===== src/rtl/complex_divider.sv =====
// Sequential complex divider q = (a + jb) / (c + jd) with one shared signed multiplier
// and two parallel radix-2 restoring dividers, valid/ready on both sides.
module complex_divider #(
    parameter int unsigned W    = 16,
    parameter int unsigned FRAC = 8
) (
    input  logic         clk,
    input  logic         rst_n,
    input  logic [W-1:0] input1,
    input  logic [W-1:0] input2,
    input  logic [W-1:0] input3,
    input  logic [W-1:0] input4,
    input  logic         in_valid,
    output logic         in_ready,
    output logic [W-1:0] q_re,
    output logic [W-1:0] q_im,
    output logic         div_by_zero,
    output logic         out_valid,
    input  logic         out_ready,
    output logic         busy
);

    localparam int unsigned PW   = 2 * W;
    localparam int unsigned NW   = 2 * W + 2;
    localparam int unsigned DN   = 2 * W + 1 + FRAC;
    localparam int unsigned CW   = $clog2(DN + 1);
    localparam int unsigned NMUL = 6;

    localparam logic [DN-1:0] POS_MAX = DN'((2 ** (W - 1)) - 1);
    localparam logic [DN-1:0] NEG_MAG = DN'(2 ** (W - 1));

    typedef enum logic [2:0] {
        S_IDLE,
        S_MUL,
        S_DIV,
        S_SAT,
        S_DONE
    } state_t;

    state_t state, state_nxt;

    logic signed [W-1:0]  op_a, op_b, op_c, op_d;
    logic signed [NW-1:0] num_re, num_im;
    logic        [NW-1:0] den;
    logic        [CW-1:0] cnt;
    logic        [NW-1:0] rem_re, rem_im;
    logic        [DN-1:0] sh_re, sh_im;
    logic                 neg_re, neg_im;

    logic signed [W-1:0]  mul_x, mul_y;
    logic signed [PW-1:0] prod;
    logic        [NW-1:0] den_acc;
    logic        [NW-1:0] mag_re, mag_im;
    logic [NW+DN-1:0]     step_re, step_im;

    // One restoring step: shift in the next dividend bit, subtract if it fits.
    function automatic logic [NW+DN-1:0] div_step(input logic [NW-1:0] rem,
                                                  input logic [DN-1:0] sh,
                                                  input logic [NW-1:0] dv);
        logic [NW-1:0] trial;
        logic [NW:0]   diff;
        trial = {rem[NW-2:0], sh[DN-1]};
        diff  = {1'b0, trial} - {1'b0, dv};
        if (diff[NW]) begin
            return {trial, sh[DN-2:0], 1'b0};
        end
        return {diff[NW-1:0], sh[DN-2:0], 1'b1};
    endfunction

    // Apply sign to the quotient magnitude and clamp to the W-bit signed range.
    function automatic logic [W-1:0] saturate(input logic [DN-1:0] mag, input logic neg);
        logic [DN-1:0] negv;
        if (!neg) begin
            return (mag > POS_MAX) ? W'(POS_MAX) : W'(mag);
        end
        negv = DN'(0) - mag;
        return (mag > NEG_MAG) ? W'(NEG_MAG) : W'(negv);
    endfunction

    // Shared multiplier operand select: ac, bd, bc, ad, cc, dd.
    always_comb begin
        mul_x = op_c;
        mul_y = op_c;
        case (cnt)
            CW'(0):  begin mul_x = op_a; mul_y = op_c; end
            CW'(1):  begin mul_x = op_b; mul_y = op_d; end
            CW'(2):  begin mul_x = op_b; mul_y = op_c; end
            CW'(3):  begin mul_x = op_a; mul_y = op_d; end
            CW'(4):  begin mul_x = op_c; mul_y = op_c; end
            default: begin mul_x = op_d; mul_y = op_d; end
        endcase
        prod    = PW'(mul_x) * PW'(mul_y);
        den_acc = den + NW'($unsigned(prod));
        mag_re  = num_re[NW-1] ? $unsigned(-num_re) : $unsigned(num_re);
        mag_im  = num_im[NW-1] ? $unsigned(-num_im) : $unsigned(num_im);
        step_re = div_step(rem_re, sh_re, den);
        step_im = div_step(rem_im, sh_im, den);
    end

    always_ff @(posedge clk or negedge rst_n) begin
        if (!rst_n) begin
            state <= S_IDLE;
        end else begin
            state <= state_nxt;
        end
    end

    always_comb begin
        state_nxt = state;
        case (state)
            S_IDLE: if (in_valid && in_ready) state_nxt = S_MUL;
            S_MUL:  if (cnt == CW'(NMUL - 1)) state_nxt = (den_acc == '0) ? S_SAT : S_DIV;
            S_DIV:  if (cnt == CW'(DN - 1)) state_nxt = S_SAT;
            S_SAT:  state_nxt = S_DONE;
            S_DONE: if (out_ready) state_nxt = S_IDLE;
            default: state_nxt = S_IDLE;
        endcase
    end

    // Datapath and registered handshake outputs.
    always_ff @(posedge clk or negedge rst_n) begin
        if (!rst_n) begin
            op_a        <= '0;
            op_b        <= '0;
            op_c        <= '0;
            op_d        <= '0;
            num_re      <= '0;
            num_im      <= '0;
            den         <= '0;
            cnt         <= '0;
            rem_re      <= '0;
            rem_im      <= '0;
            sh_re       <= '0;
            sh_im       <= '0;
            neg_re      <= 1'b0;
            neg_im      <= 1'b0;
            q_re        <= '0;
            q_im        <= '0;
            div_by_zero <= 1'b0;
            in_ready    <= 1'b1;
            out_valid   <= 1'b0;
            busy        <= 1'b0;
        end else begin
            case (state)
                S_IDLE: begin
                    if (in_valid && in_ready) begin
                        op_a   <= $signed(input1);
                        op_b   <= $signed(input2);
                        op_c   <= $signed(input3);
                        op_d   <= $signed(input4);
                        num_re <= '0;
                        num_im <= '0;
                        den    <= '0;
                        cnt    <= '0;
                    end
                end
                S_MUL: begin
                    cnt <= cnt + CW'(1);
                    case (cnt)
                        CW'(0), CW'(1): num_re <= num_re + NW'(prod);
                        CW'(2):         num_im <= num_im + NW'(prod);
                        CW'(3):         num_im <= num_im - NW'(prod);
                        CW'(4):         den    <= den_acc;
                        default: begin
                            den    <= den_acc;
                            cnt    <= '0;
                            rem_re <= '0;
                            rem_im <= '0;
                            sh_re  <= DN'(mag_re) << FRAC;
                            sh_im  <= DN'(mag_im) << FRAC;
                            neg_re <= num_re[NW-1];
                            neg_im <= num_im[NW-1];
                        end
                    endcase
                end
                S_DIV: begin
                    cnt                <= cnt + CW'(1);
                    {rem_re, sh_re}    <= step_re;
                    {rem_im, sh_im}    <= step_im;
                end
                S_SAT: begin
                    div_by_zero <= (den == '0);
                    q_re        <= (den == '0) ? '0 : saturate(sh_re, neg_re);
                    q_im        <= (den == '0) ? '0 : saturate(sh_im, neg_im);
                end
                default: ;
            endcase
            in_ready  <= (state_nxt == S_IDLE);
            out_valid <= (state_nxt == S_DONE);
            busy      <= (state_nxt != S_IDLE);
        end
    end

endmodule

===== config.mk =====
export PLATFORM = asap7
export DESIGN_NAME = complex_divider
export DESIGN_NICKNAME = d
export VERILOG_FILES = /design/src/rtl/complex_divider.sv
export SDC_FILE = /design/constraint.sdc
export NUM_CORES = 2
export LEC_CHECK = 0
export BUFFER_PORTS_ARGS = -buffer_cell BUFx2_ASAP7_75t_R
export CORE_ASPECT_RATIO = 1.75
export CORE_MARGIN = 2
export CORE_UTILIZATION = 40
export CORNER = TC
export DETAILED_ROUTE_END_ITERATION = 7
export HOLD_SLACK_MARGIN = 8.0
export PLACE_DENSITY = 0.62
export SLEW_MARGIN = 5
export SYNTH_ARGS = -nofsm -noshare
export SYNTH_HDL_FRONTEND = slang
export SYNTH_SLANG_ARGS = --single-unit

===== constraint.sdc =====
# times in ps, capacitances in fF
create_clock -name clk -period 1830 [get_ports clk]
set_clock_uncertainty 20 [all_clocks]
set_input_delay 91.5 -clock clk [delete_from_list [all_inputs] [get_ports clk]]
set_output_delay 91.5 -clock clk [all_outputs]
set_load 10 [all_outputs]

==> qor.csv <==
metric;value;unit
flops & latches, synth;361;
DRT iter0 DRCs;1094;
non-filler cells, final;5609;
Die Y;55.16;µm
area leader, netlist;DFFASRHQNx1;
Setup TNS Final;0;ps
Final HPWL DP;12300;µm
Slew HR;9.414;%
Antenna Nets Post-Route;0;
ranking of synthesized cells by area;DFFASRHQNx1 (23%), XNOR2x2 (9.8%), FAx1 (8.6%);
final worst-path cycle share;91.83;%
GPL Wtd Cong;0.6327;
slowest stage delay, CP;109;ps
CP Capture Type;register;
R2R cell count;32;
first-pass GRT wire length;22940;µm
Via Count;44049;
share of cells above drive strength 1;31.98;%
Post-route DRC;0;
Simple-Gate Fraction of Synth Area;21.88;%
Total GRT Usage;9.820;%
Crit Reg-Reg Startpoint;cnt[1];
FP Rows;188;
xor/xnor share of the synthesized area;12.36;%
Fin Hold WS;23.63;ps
CTS resizes;0;
Syn Area/Cell;0.1253;µm²
Root Driver;BUFx16f;
vias per cell;7.853;
most common flop cell mapped by yosys;DFFASRHQNx1;
CTS buffer count;22;
CP max FO;18;
Routed WL;15410;µm
unrepaired setup endpoints after global routing;no;
CTS Buffer Depth;3;
Final Hold Vio Count;0;
I/O Buffers;103;
cell count after synthesis;4774;
flop-to-flop setup slack;150;ps
hold_sp;out_ready;
largest net degree at the start of global routing;115;
WHS Path Cells;3;
WHS Endpoint;state[2];
outcome;finished, final reports clean;
Starting Density;40.42;%
Setup CP Type;register to register;
# setup viols final;0;
Initial DRT Pass Iterations;5;
max-cap violation count;0;
Worst-Margin Slew;289.9;ps
Post-Syn Area;598.3;µm²
CTS H-tree lvls;1;
Compound-Gate Fraction of Synth Area;22.94;%
Layout area overhead;6.704;%
Yosys top cell area share;22.87;%
Nets;5441;
die area;1833;µm²
worst skew pair latency;92;ps
Slew Limit Fails;0;
post-synthesis sequential area ratio;22.87;%
main combinational cell family by area after synthesis;compound AO/OA/AOI/OAI gates;
Worst EP arrival;1741;ps
Die Wd;33.24;µm
core area;1480;µm²
post-synth cell types;52;
async set-reset flop share out of synthesis;100.0;%
Remaining Overflow, GRT;0;
Clock Sinks;361;
hold crit path type;primary input to register;
startpoint types;register;
vias in the first global route;40986;
fmax;0.5951;GHz
CTS tree;built;
reg-to-reg critical path endpoint;num_im[32];
dpl cells;5452;
post-synthesis adder-cell area fraction;11.33;%
ANT cells;0;
cell mode on critical path;OR5x1;
io pins;104;
post-route minimum period;1680;ps
clock slew at reported path FFs;19;ps
Worst EP required;1891;ps
Synthesis Warnings;1;
Crit-path slowest cell;DFFASRHQNx1;
DR WL/cell;2.748;µm
-- cell usage after synthesis, types with 163 or more instances --
| library cell | n |
|---|---|
| OR2x2 | 169 |
| NAND2x1 | 164 |
| FAx1 | 251 |
| XNOR2x2 | 366 |
| OA21x2 | 163 |
| DFFASRHQNx1 | 361 |
| AND3x1 | 196 |
| AND2x2 | 242 |
| NOR2x1 | 290 |
| AO21x1 | 425 |
| BUFx2 | 285 |
| INVx1 | 650 |
-- placed cells by master (no fill, tap or decap), types with 44 or more instances in the layout --
cell type / count
AND4x1: 66
DFFASRHQNx1: 361
OAI21x1: 113
BUFx3: 46
OR4x1: 53
OR2x2: 169
TIEHIx1: 361
MAJx2: 126
AO22x1: 92
FAx1: 251
XOR2x2: 93
XNOR2x2: 366
NAND2x1: 164
OA211x2: 81
AND2x2: 242
BUFx2: 219
AOI21x1: 44
AND3x1: 196
AO21x1: 425
NOR2x1: 290
OA21x2: 163
OR3x1: 140
OAI22x1: 90
INVx1: 650
-- state kept, by name, summed over array words and instances (netlist names), 6 cells and up --
register,cells
num_im,34
op_d,16
op_a,16
op_c,16
sh_im,41
cnt,6
q_im,16
rem_im,33
rem_re,33
q_re,16
num_re,34
den,34
op_b,16
sh_re,41
-- cell type report --
class	count	area, µm²
clock inverters	14	2.522
tie cells	361	15.79
well taps	471	13.73
repair buffers	269	20.97
fillers	7698	841.7
multi-input cells	3456	409.9
flip-flops and latches	361	136.8
inverters	651	28.49
clock buffers	26	10.16
-- critical path: cells and delay by family (launching register included) --
| family | cells | cell delay, ps |
|---|---|---|
| xor gates and xnor gates | 2 | 98 |
| AOI/OAI and AO/OA | 8 | 274 |
| buffers and inverters | 3 | 120 |
| DFF | 1 | 109 |
| adders and majority gates | 6 | 393 |
| and+or+nand+nor | 13 | 637 |
-- per-stage QoR --
| stage | setup WS [ps] | utilization, % | cell area (µm²) |
|---|---|---|---|
| floorplan | 305.6 | - | 614.1 |
| global placement | 176.9 | 41.67 | 616.8 |
| detailed placement | 167.8 | 41.67 | 616.8 |
| CTS | 157.6 | 43.10 | 638.0 |
| global route | 84.34 | 43.13 | 638.4 |
| finish | 149.5 | 43.13 | 638.4 |
-- timing repair --
action | CTS | global route
hold buffers | 116 | 0
setup buffers | 0 | 0
endpoints found under the hold margin | 116 | 0
-- kinds of logic after synthesis --
group | Yosys count
other cells | 1
buf+inv | 956
compound gates | 1190
xor+xnor | 461
flops | 361
simple gates | 1428
fa+ha+maj | 377
-- routing by layer --
layer | GRT usage [%] | wire length [µm] | vias to the layer above
M3 | 25.27 | 9249 | 2187
M1 | - | - | 15936
M2 | 17.55 | 4559 | 25692
M6 | 0 | 0 | 2
M7 | 0.03910 | 6 | -
M5 | 2.616 | 621 | 2
M4 | 1.068 | 977 | 230
-- worst max-delay path by stage --
stage               startpoint         end  slack, ps  depth (start not counted)
floorplan               cnt[3]  num_im[33]        306                         41
global placement        cnt[1]  num_im[33]        177                         36
detailed placement      cnt[0]  num_im[29]        168                         32
CTS                     cnt[1]  num_im[33]        158                         36
global route            cnt[1]  num_im[33]         84                         36
finish                  cnt[1]  num_im[32]        150                         32
Power is not shown: default switching activity piles up to over one toggle a cycle in this logic, so the estimate is an artifact.
